<file path="src/rtl/proc_seq_ctrl_if.sv">
// proc_seq_ctrl_if
//   Bundles the sequencer's control, ROM and processor-side signals.
//   Ports (sequencer view, modport master):
//     Start, Stop, StartAddr      : run control from the host
//     MemData                     : ROM read data (one cycle after MemAddr)
//     Done                        : processor instruction-complete flag
//     MemAddr                     : ROM read address
//     DIN, Run                    : word and issue strobe to the processor
//     Busy, Halted, Error         : status
//     InstrCount                  : completed-instruction counter
//   The slave modport is the mirror view used by the environment.
interface proc_seq_ctrl_if #(
  parameter int AW = 5
);
  logic          Start;
  logic          Stop;
  logic [AW-1:0] StartAddr;
  logic [15:0]   MemData;
  logic          Done;
  logic [AW-1:0] MemAddr;
  logic [15:0]   DIN;
  logic          Run;
  logic          Busy;
  logic          Halted;
  logic          Error;
  logic [15:0]   InstrCount;

  modport master (
    input  Start, Stop, StartAddr, MemData, Done,
    output MemAddr, DIN, Run, Busy, Halted, Error, InstrCount
  );

  modport slave (
    output Start, Stop, StartAddr, MemData, Done,
    input  MemAddr, DIN, Run, Busy, Halted, Error, InstrCount
  );
endinterface

</file>
<file path="src/rtl/proc_seq_ctrl.sv">
// proc_seq_ctrl
//   Instruction sequencer for the 16-bit multicycle processor. Fetches words
//   from a synchronous ROM, issues each on DIN with a one-cycle Run strobe,
//   supplies the mvi immediate the following cycle, then waits for Done.
//   Adds start/stop control, a HALT opcode (111), an instruction counter and
//   a Done watchdog that traps to an error state after TMO wait cycles.
//   Ports:
//     Clock  : rising-edge clock
//     Resetn : asynchronous active-low reset
//     bus    : proc_seq_ctrl_if master view (control, ROM, processor, status)
//   AW must match the AW of the connected interface instance.
module proc_seq_ctrl #(
  parameter int AW  = 5,
  parameter int TMO = 8
) (
  input  logic               Clock,
  input  logic               Resetn,
  proc_seq_ctrl_if.master    bus
);

  localparam int WW = $clog2(TMO + 1);

  typedef enum logic [2:0] {
    S_IDLE,
    S_FETCH,
    S_ISSUE,
    S_IMM,
    S_WAIT,
    S_HALTED,
    S_ERROR
  } state_t;

  state_t        state;
  logic [AW-1:0] pc;
  logic [15:0]   instr_count;
  logic [WW-1:0] wdog;
  logic          stop_req;

  logic [2:0]    opcode;
  logic          is_halt;
  logic          is_mvi;
  logic          busy;
  logic          stop_now;

  // MemData in ISSUE is the word addressed during FETCH.
  assign opcode   = bus.MemData[8:6];
  assign is_halt  = (opcode == 3'b111);
  assign is_mvi   = (opcode == 3'b001);
  assign busy     = !(state == S_IDLE || state == S_HALTED || state == S_ERROR);
  // A Stop arriving in the completing cycle counts as pending.
  assign stop_now = stop_req | bus.Stop;

  always_ff @(posedge Clock or negedge Resetn) begin
    if (!Resetn) begin
      state       <= S_IDLE;
      pc          <= '0;
      instr_count <= '0;
      wdog        <= '0;
      stop_req    <= 1'b0;
    end else begin
      // Stop is only recorded while an instruction stream is running.
      if (bus.Stop && busy)
        stop_req <= 1'b1;

      case (state)
        S_IDLE, S_HALTED, S_ERROR: begin
          if (bus.Start) begin
            state       <= S_FETCH;
            pc          <= bus.StartAddr;
            instr_count <= '0;
            stop_req    <= 1'b0;
          end
        end

        S_FETCH: state <= S_ISSUE;

        S_ISSUE: begin
          if (is_halt) begin
            state <= S_HALTED;
          end else begin
            pc    <= pc + AW'(1);
            wdog  <= '0;
            state <= is_mvi ? S_IMM : S_WAIT;
          end
        end

        S_IMM: begin
          // Step past the immediate; Done may already arrive here.
          pc   <= pc + AW'(1);
          wdog <= '0;
          if (bus.Done) begin
            instr_count <= instr_count + 16'd1;
            if (stop_now) begin
              state    <= S_IDLE;
              stop_req <= 1'b0;
            end else begin
              state <= S_FETCH;
            end
          end else begin
            state <= S_WAIT;
          end
        end

        S_WAIT: begin
          if (bus.Done) begin
            instr_count <= instr_count + 16'd1;
            if (stop_now) begin
              state    <= S_IDLE;
              stop_req <= 1'b0;
            end else begin
              state <= S_FETCH;
            end
          end else if (wdog == WW'(TMO - 1)) begin
            // TMO-th wait cycle without Done: abandon the instruction uncounted.
            state <= S_ERROR;
          end else begin
            wdog <= wdog + WW'(1);
          end
        end

        default: state <= S_IDLE;
      endcase
    end
  end

  // Outputs are decodes of registered state/PC and the ROM's registered data;
  // Run and DIN must follow MemData in the same cycle it becomes valid.
  always_comb begin
    bus.MemAddr = (state == S_ISSUE) ? pc + AW'(1) : pc;
    bus.DIN     = (state == S_ISSUE || state == S_IMM) ? bus.MemData : 16'h0000;
    bus.Run     = (state == S_ISSUE) && !is_halt;
  end

  assign bus.Busy       = busy;
  assign bus.Halted     = (state == S_HALTED);
  assign bus.Error      = (state == S_ERROR);
  assign bus.InstrCount = instr_count;

endmodule

</file>
<file path="src/flat_wrapper.sv">
// flat-port wrapper written by rule: the top's interface ports become plain ports
module proc_seq_ctrl_flat 
#(
  parameter int AW  = 5,
  parameter int TMO = 8
)
  (Clock, Resetn, bus_Start, bus_Stop, bus_StartAddr, bus_MemData, bus_Done, bus_MemAddr, bus_DIN, bus_Run, bus_Busy, bus_Halted, bus_Error, bus_InstrCount);
  proc_seq_ctrl_if #(.AW(AW)) bus_i ();
  input  logic Clock;
  input  logic Resetn;
  input wire logic [$bits(bus_i.Start)-1:0] bus_Start;
  input wire logic [$bits(bus_i.Stop)-1:0] bus_Stop;
  input wire logic [$bits(bus_i.StartAddr)-1:0] bus_StartAddr;
  input wire logic [$bits(bus_i.MemData)-1:0] bus_MemData;
  input wire logic [$bits(bus_i.Done)-1:0] bus_Done;
  output wire logic [$bits(bus_i.MemAddr)-1:0] bus_MemAddr;
  output wire logic [$bits(bus_i.DIN)-1:0] bus_DIN;
  output wire logic [$bits(bus_i.Run)-1:0] bus_Run;
  output wire logic [$bits(bus_i.Busy)-1:0] bus_Busy;
  output wire logic [$bits(bus_i.Halted)-1:0] bus_Halted;
  output wire logic [$bits(bus_i.Error)-1:0] bus_Error;
  output wire logic [$bits(bus_i.InstrCount)-1:0] bus_InstrCount;
  assign bus_i.Start = bus_Start;
  assign bus_i.Stop = bus_Stop;
  assign bus_i.StartAddr = bus_StartAddr;
  assign bus_i.MemData = bus_MemData;
  assign bus_i.Done = bus_Done;
  assign bus_MemAddr = bus_i.MemAddr;
  assign bus_DIN = bus_i.DIN;
  assign bus_Run = bus_i.Run;
  assign bus_Busy = bus_i.Busy;
  assign bus_Halted = bus_i.Halted;
  assign bus_Error = bus_i.Error;
  assign bus_InstrCount = bus_i.InstrCount;
  proc_seq_ctrl #(.AW(AW), .TMO(TMO)) u_core (.Clock(Clock), .Resetn(Resetn), .bus(bus_i));
endmodule
</file>
<file path="config.mk">
export PLATFORM = asap7
export DESIGN_NAME = proc_seq_ctrl_flat
export DESIGN_NICKNAME = d
export VERILOG_FILES = /design/src/rtl/proc_seq_ctrl_if.sv /design/src/rtl/proc_seq_ctrl.sv /design/src/flat_wrapper.sv
export SDC_FILE = /design/constraint.sdc
export NUM_CORES = 1
export LEC_CHECK = 0
export ABC_CLOCK_PERIOD_IN_PS = 598
export BUFFER_PORTS_ARGS = -buffer_cell BUFx2_ASAP7_75t_R
export CAP_MARGIN = 10
export CORE_MARGIN = 2.5
export CORE_UTILIZATION = 50
export CORNER = WC
export CTS_BUF_LIST = BUFx8_ASAP7_75t_R
export CTS_CLUSTER_SIZE = 40
export DETAILED_ROUTE_END_ITERATION = 8
export PLACE_DENSITY = 0.79
export SETUP_SLACK_MARGIN = 10.0
export SKIP_LAST_GASP = 1
export SLEW_MARGIN = 40
export SYNTH_ARGS = -nofsm -noshare
export SYNTH_HDL_FRONTEND = slang
export SYNTH_SLANG_ARGS = --single-unit
</file>
<file path="constraint.sdc">
# times in ps, capacitances in fF
create_clock -name Clock -period 598 [get_ports Clock]
set_clock_uncertainty 10 [all_clocks]
set_input_delay 29.9 -clock Clock [delete_from_list [all_inputs] [get_ports Clock]]
set_output_delay 29.9 -clock Clock [all_outputs]
set_load 1 [all_outputs]
</file>
==> results by group, run 1 <==
Timing
  • Finish-stage setup viols: 0
  • Setup WS post-layout: ~57 ps
  • Fin Setup TNS: 0 ps
  • Worst-Margin Slew: roughly 160 ps
  • Relative slew slack: between 50% and 60%
  • Fin. max-slew vios: 0
  • Hold Fails Final Rpt: 0
  • Final Cycle Share: about nine tenths
  • Fin crit period: between 500 and 600 ps
  • Achievable Freq: between 1500 and 2000 MHz
  • RSZ-0062 raised after global routing: false
  • Worst hold slack: 6.233 ps

Place
  • HPWL after DPL: around 620 um
  • Port bufs: 66
  • Placer Congestion: between 0.5 and 0.6
  • Post-place setup slack: around 58 ps

Clock network
  • Htree depth: 2
  • Reg clk slew, reported paths: 20 ps
  • # Post-CTS Setup Buffers: 0
  • CTS buffer count: 5
  • Clock Latency Late Sink: roughly 66 ps
  • CTS max path bufs: 2
  • Root Driver: BUFx8
  • CTS tree: built
  • Clock Sinks: 29

Finish
  • Share of layout cells above drive strength 1: between 30 and 40%
  • Antenna diode count: 0
  • Nets: around 370
  • P&R area growth vs syn: 27.99%
  • Utilization after layout: approximately 67%

Logic synthesis
  • Largest area contributor in the netlist: DFFASRHQNx1
  • Unique masters post-synth: 35
  • Yosys warning count: 1
  • Area fraction of the dominant cell type after synthesis: 35.35%
  • Most instantiated cells after synthesis: 31 x AND3x1, 30 x INVx1, 29 x DFFASRHQNx1, 24 x AO21x1, 17 x OA21x2
  • Most frequent cell after synthesis: AND3x1
  • Cell area after synthesis: between 30 and 40 sq um
  • Avg Inst Size Synth: 0.1269 sq um
  • Async S/R FF share, synth: between 90% and 100%
  • Seq cells post-synth: 29
  • Post-synth top flop: DFFASRHQNx1
  • Synth area leaders: DFFASRHQNx1 35%, AND3x1 8.7%, AO21x1 6.8%
  • Post-synthesis sequential area ratio: between 30% and 40%
  • Syn Inst Count: between 200 and 250

Global routing
  • Largest net degree at the start of global routing: 18
  • Gr usage total: 5.527%
  • Vias in the first global route: between 2k and 3k
  • First-pass GRT wire length: around 1200 um
  • Gr ovfl total: 0

Die
  • DIE AREA: roughly 170 sq um
  • Starting Density: between 50 and 60%
  • Die X: about 13 um
  • Row cnt: 28
  • Chip height: ~13 um
  • I/O Pins: 67
  • Core ar.: 59.19 sq um

Route
  • DRC violations left: 0
  • Post-DRT Antenna Nets: 0
  • Initial drt markers: 58
  • Pre-antenna DRT Iters: 3
  • DR vias/cell: 6.469
  • WL/cell: 1.877 um
  • Routed WL: 749 um
  • Vias after detailed routing: roughly 2.6k

Worst setup path
  • Slowest-stage cell, CP: DFFASRHQNx1
  • Critical path launch point type: flop
  • Crit Path Max Fanout: 14
  • Crit path largest cell delay: roughly 140 ps
  • Setup CP Type: reg2reg
  • Worst path required time: about 620 ps
  • Nature of the critical path endpoint: flop
  • Critical Path AT: about 570 ps
  • Top Family by Delay on Critical Path: simple AND/OR/NAND/NOR gates
  • Critical path, cell by cell: XNOR2x1 -> OA21x2 -> AND3x1 -> OR3x1 -> AO221x2
  • Buf+Inv Stages, Crit Path: 0

Pwr
  • PwrDens: 7810 mW/mm^2
  • Pleak: 435.6 nW
  • Worst vdd ir: ~2.0 mV

Worst hold path
  • HP Class: in2reg

Status
  • Status: finished, final reports clean

Run
  • Total of max-cap violations: 0
-- power breakdown --
part | switching (mW) | internal (mW) | total, mW | leakage (nW)
clock | 0.0164 | 0.0312 | 0.0477 | 23.8
sequential | 0.0236 | 0.0562 | 0.0798 | 59.6
combinational | 0.0916 | 0.0913 | 0.183 | 352
total | 0.132 | 0.179 | 0.311 | 436
-- timing repair --
action                    CTS  global route
hold buffers                5             0
hold endpoints to repair   11             0
resized for setup           0             0
-- metrics by stage --
| stage | std cells | cell area (sq um) | total power, mW |
|---|---|---|---|
| CTS | 399 | 39.80 | 0.3122 |
| global placement | 384 | 37.86 | 0.2617 |
| global route | 399 | 39.80 | 0.3258 |
| finish | 399 | 39.80 | 0.3109 |
| floorplan | 273 | 32.32 | 0.2308 |
| detailed placement | 386 | 38.16 | 0.2641 |
-- final cells by class --
type	count	area, sq um
Clock buffer	7	1.225
Clock inverter	1	0.05832
Fill cell	342	19.39
Inverter	30	1.312
Multi-Input combinational cell	171	17.63
Sequential cell	29	10.99
Tap cell	56	1.633
Tie cell	29	1.268
Timing Repair Buffer	76	5.686
-- metal layers --
metal,routed length (um),vias to the layer above,GRT usage [%]
M1,-,1027,-
M2,245,1379,9.808
M3,328,151,10.19
M4,148,24,5.585
M5,26,0,1.741
M6,0,0,0
M7,0,-,0
-- worst paths after layout --
| check | start | to | slack, ps | cells after the start |
|---|---|---|---|---|
| max in group asynchronous | Resetn | u_core.bus.InstrCount[2] | 506 | 5 |
| max reg2reg | u_core.state[0] | u_core.bus.InstrCount[12] | 57 | 5 |
| min reg2reg | u_core.wdog[3] | u_core.wdog[3] | 71 | 1 |
| max | u_core.state[0] | u_core.bus.InstrCount[12] | 57 | 5 |
| min | bus_Start | u_core.state[2] | 6 | 2 |
| min in group asynchronous | Resetn | u_core.wdog[2] | 15 | 4 |
-- placed cells by master (no fill, tap or decap), types with 2 or more instances in the layout --
cell and instances:
DFFASRHQNx1 29, AND2x2 13, NAND3x1 2, AOI21x1 6
AO221x1 2, OA21x2 17, AO32x1 2, OAI22x1 2
OAI21x1 8, NOR2x1 7, AO21x1 24, AOI22x1 2
BUFx6f 2, OR2x2 4, OR4x1 5, OR3x1 12
TIEHIx1 29, INVx1 30, BUFx8 7, AND3x1 31
AO22x1 2, BUFx2 74, OA31x2 2, OA211x2 6
NAND2x1 9, OR5x1 3, XNOR2x2 4
-- logic make-up (layout without fill, tap and decap cells) --
group	count (synthesis)	after routing	share of synthesized area [%]
other cells	1	29	0.1406
xor+xnor	5	5	2.625
buf+inv	44	114	7.829
flops	29	29	35.35
simple gates	90	90	26.77
compound gates	76	76	27.29
-- worst reg2reg max path, stage by stage, from the launching register on --
cell and delay [ps]:
DFFASRHQNx1 145, XNOR2x1 65, OA21x2 66, AND3x1 61, OR3x1 90, AO221x2 76
-- flip-flops by register name, summed over array words and instances, names as in the netlist --
signal	cells
u_core.bus.InstrCount	16
u_core.pc	5
u_core.wdog	4
u_core.state	3
u_core.stop_req	1
Note: power is estimated with default switching activity, not from simulation.
==> run 2: changes to the inputs <==
--- a/config.mk
+++ b/config.mk
@@ -5,7 +5,7 @@
 export SDC_FILE = /design/constraint.sdc
 export NUM_CORES = 1
 export LEC_CHECK = 0
-export ABC_CLOCK_PERIOD_IN_PS = 598
+export ABC_CLOCK_PERIOD_IN_PS = 670
 export BUFFER_PORTS_ARGS = -buffer_cell BUFx2_ASAP7_75t_R
 export CAP_MARGIN = 10
 export CORE_MARGIN = 2.5
==> constraint.sdc (replaced) <==
# times in ps, capacitances in fF
create_clock -name Clock -period 670 [get_ports Clock]
set_clock_uncertainty 10 [all_clocks]
set_input_delay 33.5 -clock Clock [delete_from_list [all_inputs] [get_ports Clock]]
set_output_delay 33.5 -clock Clock [all_outputs]
set_load 1 [all_outputs]
==> results by group, run 2 (synthesis results as in run 1) <==
Worst setup path
  • Capturing point of the worst reg2reg path: u_core.bus.InstrCount[5]
  • Crit Path Max Fanout: 17
  • Setup CP Type: reg2out
  • Worst path required time: ~630 ps
  • CP Launch Point: u_core.state[2]
  • R2r setup slk: between 100 and 150 ps
  • Critical path capture point: bus_MemAddr[3]
  • Worst-case reg-to-reg path depth: 5
  • Nature of the critical path endpoint: output port
  • Reg-to-reg startpoint: u_core.state[0]
  • Critical path launch point type: flop
  • Critical Path AT: ~500 ps

Timing
  • Relative slew slack: between 40 and 50%
  • Setup WS post-layout: between 100 and 150 ps
  • Fin. max-slew vios: 0
  • Fin crit period: between 500 and 600 ps
  • Fin Setup TNS: 0 ps
  • Worst hold slack: -0.5533 ps
  • Achievable Freq: 1820 MHz
  • Worst-Margin Slew: around 160 ps
  • Hold Fails Final Rpt: 1
  • RSZ-0062 raised after global routing: false
  • Final Cycle Share: just over 80%
  • Finish-stage setup viols: 0

Route
  • DR vias/cell: between 6 and 7
  • Vias after detailed routing: approximately 2.7k
  • M4 WL: about 170 um
  • Routed WL: 773 um
  • Wire length on M2: ~240 um
  • DRC violations left: 0
  • WL/cell: roughly 2 um
  • Initial drt markers: 83
  • Pre-antenna DRT Iters: 4
  • Post-DRT Antenna Nets: 0
  • M3 routed WL: 338 um

Finish
  • Fillers: ~350
  • Commonest non-fill, non-tap cell in the layout: BUFx2
  • Area of the multi-input gates: 17.63 sq um
  • Share of layout cells above drive strength 1: ~39%
  • P&R area growth vs syn: 27.52%
  • Nets: roughly 370
  • Antenna diode count: 0
  • Most frequent cells in the layout: 72 x BUFx2, 31 x AND3x1, 30 x INVx1, 29 x DFFASRHQNx1, 29 x TIEHIx1
  • Largest register FFs: 16
  • Register area: 10.99 sq um

Status
  • Status: finished with violations
  • Failing checks: hold timing

Clock network
  • Reg clk slew, reported paths: ~21 ps
  • # Post-CTS Setup Buffers: 0
  • CTS Hold Bufs: 4
  • CTS tree: built
  • Clock Sinks: 29
  • PostCTS Resize Cnt: 0
  • Htree depth: 2
  • Clock Latency Late Sink: 66 ps
  • CTS max path bufs: 2
  • Root Driver: BUFx8
  • CTS buffer count: 5

Die
  • DIE AREA: around 170 sq um
  • Core ar.: roughly 60 sq um
  • Row cnt: 28
  • Die X: between 10 and 15 um
  • Chip height: around 13 um
  • Starting Density: between 50% and 60%
  • I/O Pins: 67

Global routing
  • Largest net degree at the start of global routing: 18
  • Vias in the first global route: 2,504
  • First-pass GRT wire length: 1203 um
  • Gr usage total: 5.580%
  • Gr ovfl total: 0

Worst hold path
  • HP Class: in2reg
  • Worst hold path stage count: 3

Place
  • Port bufs: 66
  • Post-place setup slack: roughly 130 ps
  • HPWL after DPL: 629 um
  • Placer Congestion: roughly 0.53

Run
  • Total of max-cap violations: 0

Pwr
  • PwrDens: ~7000 mW/mm^2
  • Worst vdd ir: around 2.2 mV
  • Pleak: ~430 nW
-- run 2: cell count changes in the layout (fill, tap and decap cells not counted) --
cell and delta:
BUFx2 -2
-- run 2: metrics by stage --
step	power (mW)	std cells	instance area (sq um)	utilization, %
6_report	0.2772	397	39.66	67.00
5_1_grt	0.2900	397	39.66	67.00
4_1_cts	0.2785	397	39.66	67.00
3_5_place_dp	0.2354	385	38.08	64.34
3_3_place_gp	0.2332	383	37.79	63.84
2_1_floorplan	0.2060	273	32.32	-
-- run 2: worst min-delay path by stage --
stage,slack [ps],end,start
CTS,0.3,u_core.state[0],bus_Stop
floorplan,-5,u_core.bus.InstrCount[0],Resetn
detailed placement,36,u_core.wdog[0],Resetn
global placement,60,u_core.pc[2],bus_StartAddr[2]
finish,-0.6,u_core.state[0],bus_Stop
global route,2,u_core.state[0],bus_Stop
-- run 2: report_power, final --
part	total, mW	switching, mW	internal, mW
registers	0.0711	0.0209	0.0501
clock network	0.0427	0.0148	0.0279
logic	0.163	0.0821	0.0810
total	0.277	0.118	0.159
-- run 2: cell type report --
cell class                      count  share of cell area (%)
Sequential cell                    29                   27.72
Inverter                           30                   3.309
Tie cell                           29                   3.199
Tap cell                           56                   4.118
Multi-Input combinational cell    171                   44.45
Clock inverter                      1                  0.1471
Timing Repair Buffer               74                   13.97
Clock buffer                        7                   3.088
-- run 2: worst max-delay path: stages, from the launching register on --
cell,delay (ps)
DFFASRHQNx1,152
BUFx2,93
AND2x2,56
AND2x2,48
AO21x1,32
OA21x2,31
BUFx2,28
-- run 2: routing by layer --
metal | vias up | GRT usage (%) | part of all wire (%)
M7 | - | 0 | 0
M6 | 0 | 0 | 0
M5 | 0 | 1.840 | 4.1
M4 | 28 | 5.729 | 21
M3 | 205 | 10.14 | 44
M2 | 1415 | 9.924 | 31
M1 | 1023 | - | -
==> run 3: changes to the inputs <==
--- a/config.mk
+++ b/config.mk
@@ -5,7 +5,7 @@
 export SDC_FILE = /design/constraint.sdc
 export NUM_CORES = 1
 export LEC_CHECK = 0
-export ABC_CLOCK_PERIOD_IN_PS = 670
+export ABC_CLOCK_PERIOD_IN_PS = 465
 export BUFFER_PORTS_ARGS = -buffer_cell BUFx2_ASAP7_75t_R
 export CAP_MARGIN = 10
 export CORE_MARGIN = 2.5
@@ -14,7 +14,7 @@
 export CTS_BUF_LIST = BUFx8_ASAP7_75t_R
 export CTS_CLUSTER_SIZE = 40
 export DETAILED_ROUTE_END_ITERATION = 8
-export PLACE_DENSITY = 0.79
+export PLACE_DENSITY = 0.82
 export SETUP_SLACK_MARGIN = 10.0
 export SKIP_LAST_GASP = 1
 export SLEW_MARGIN = 40
==> constraint.sdc (replaced) <==
# times in ps, capacitances in fF
create_clock -name Clock -period 465 [get_ports Clock]
set_clock_uncertainty 10 [all_clocks]
set_input_delay 23.25 -clock Clock [delete_from_list [all_inputs] [get_ports Clock]]
set_output_delay 23.25 -clock Clock [all_outputs]
set_load 1 [all_outputs]
==> results by group, run 3 (synthesis results as in run 1) <==
Route
  • Post-DRT Antenna Nets: 0
  • Vias after detailed routing: ~2.8k
  • DRC violations left: 0
  • Pre-antenna DRT Iters: 4
  • Routed WL: roughly 800 um
  • WL/cell: approximately 1.9 um
  • Initial drt markers: ~110
  • DR vias/cell: 6.492

Die
  • Die X: around 13 um
  • DIE AREA: between 150 and 200 sq um
  • Starting Density: 52.54%
  • Chip height: roughly 13 um
  • I/O Pins: 67
  • Row cnt: 28
  • Core ar.: about 59 sq um

Run
  • Total of max-cap violations: 0

Finish
  • Most frequent cells in the layout: 97 x BUFx2, 30 x INVx1, 30 x AND3x1, 29 x DFFASRHQNx1, 29 x TIEHIx1
  • Nets: ~400
  • P&R area growth vs syn: 35.07%
  • Commonest non-fill, non-tap cell in the layout: BUFx2
  • Largest register FFs: 16
  • Final Cell Area: ~42 sq um
  • Antenna diode count: 0
  • Share of layout cells above drive strength 1: 44.47%

Timing
  • Final Cycle Share: between 90 and 100%
  • Worst-Margin Slew: between 90 and 100 ps
  • Fin crit period: 444.7 ps
  • Fin. max-slew vios: 0
  • Finish-stage setup viols: 0
  • Achievable Freq: between 2000 and 2500 MHz
  • Relative slew slack: about 70%
  • RSZ-0062 raised after global routing: false
  • Hold Fails Final Rpt: 0
  • Worst hold slack: between 6 and 7 ps

Status
  • Status: finished, final reports clean

Clock network
  • CTS max path bufs: 2
  • Clock Sinks: 29
  • Root Driver: BUFx8
  • CTS tree: built
  • CTS buffer count: 5
  • Clock Latency Late Sink: about 65 ps
  • Reg clk slew, reported paths: about 19 ps
  • Htree depth: 2

Worst setup path
  • Critical Path AT: 493 ps
  • Nature of the critical path endpoint: flop
  • CP Launch Point: u_core.state[1]
  • Critical path launch point type: flop
  • Crit Path Max Fanout: 14
  • Worst path required time: 513 ps
  • Setup CP Type: reg2reg
  • Reg-to-reg startpoint: u_core.state[1]

Global routing
  • Vias in the first global route: roughly 2.6k
  • First-pass GRT wire length: approximately 1300 um
  • Largest net degree at the start of global routing: 29
  • Gr usage total: around 5.8%
  • Gr ovfl total: 0

Pwr
  • Pleak: roughly 470 nW
  • Overall power: between 0.4 and 0.5 mW
  • Worst vdd ir: slightly below 3 mV
  • PwrDens: 10,180 mW/mm^2

Place
  • Placer Congestion: 0.5311
  • Area post-placement: just under 40 sq um
  • HPWL after DPL: between 600 and 700 um
  • Port bufs: 66

Worst hold path
  • Hold Startpoint: bus_StartAddr[2]
  • HP Class: in2reg
==> run 3: cell types whose count changed in the layout (fill, tap and decap cells not counted), sizes merged <==
cell	before	now
BUF	81	111
==> run 3: power by group <==
part	leakage [nW]	total, mW	switching [mW]	internal (mW)
clock network	20.2	0.0539	0.0195	0.0344
logic	391	0.285	0.142	0.142
registers	59.6	0.0883	0.0161	0.0722
total	471	0.427	0.178	0.249
==> run 3: critical path, stage by stage, from the launching register on <==
cell and delay, ps:
DFFASRHQNx1 110, BUFx3 46, BUFx2 37, OR3x1 53, AND3x2 36, OR3x1 45
BUFx4f 41, AO221x2 57
==> run 3: through the flow <==
stage | utilization, % | worst slack (ps) | setup TNS [ps] | cells
finish | 70.96 | 20.26 | 0 | 427
floorplan | - | -5.466 | -8.470 | 273
CTS | 70.10 | 6.528 | 0 | 422
global route | 70.96 | 11.28 | 0 | 427
detailed placement | 66.95 | 2.210 | 0 | 405
global placement | 66.45 | 12.58 | 0 | 403
==> run 3: final timing paths <==
path                       slack (ps)                         to  depth (start not counted)
min in group asynchronous           9   u_core.bus.InstrCount[3]                          4
max in group asynchronous         380  u_core.bus.InstrCount[13]                          5
min                                 7               u_core.pc[2]                          4
max reg2reg                        20  u_core.bus.InstrCount[12]                          7
max                                20  u_core.bus.InstrCount[12]                          7
min reg2reg                        71             u_core.wdog[3]                          1
==> run 3: repair_timing <==
item,in CTS,in global routing
endpoints found under the hold margin,20,0
hold buffers,6,0
setup buffers,4,5
pin swaps,0,1
endpoints found under the setup margin,11,17
resized for setup,2,5
==> run 3: cell type report <==
cell class,instances,area (sq um)
Timing Repair Buffer,105,7.975
Tie cell,29,1.268
Sequential cell,29,10.99
Multi-Input combinational cell,171,17.71
Clock buffer,6,1.050
Tap cell,56,1.633
Clock inverter,1,0.04374
Inverter,30,1.327
Fill cell,303,17.19
==> run 3: layer usage <==
layer	vias up	global-route usage (%)	wire, um
M7	-	0	0
M6	0	0	0
M5	0	1.938	30
M4	28	5.296	154
M3	188	11.36	376
M2	1473	9.994	236
M1	1083	-	-
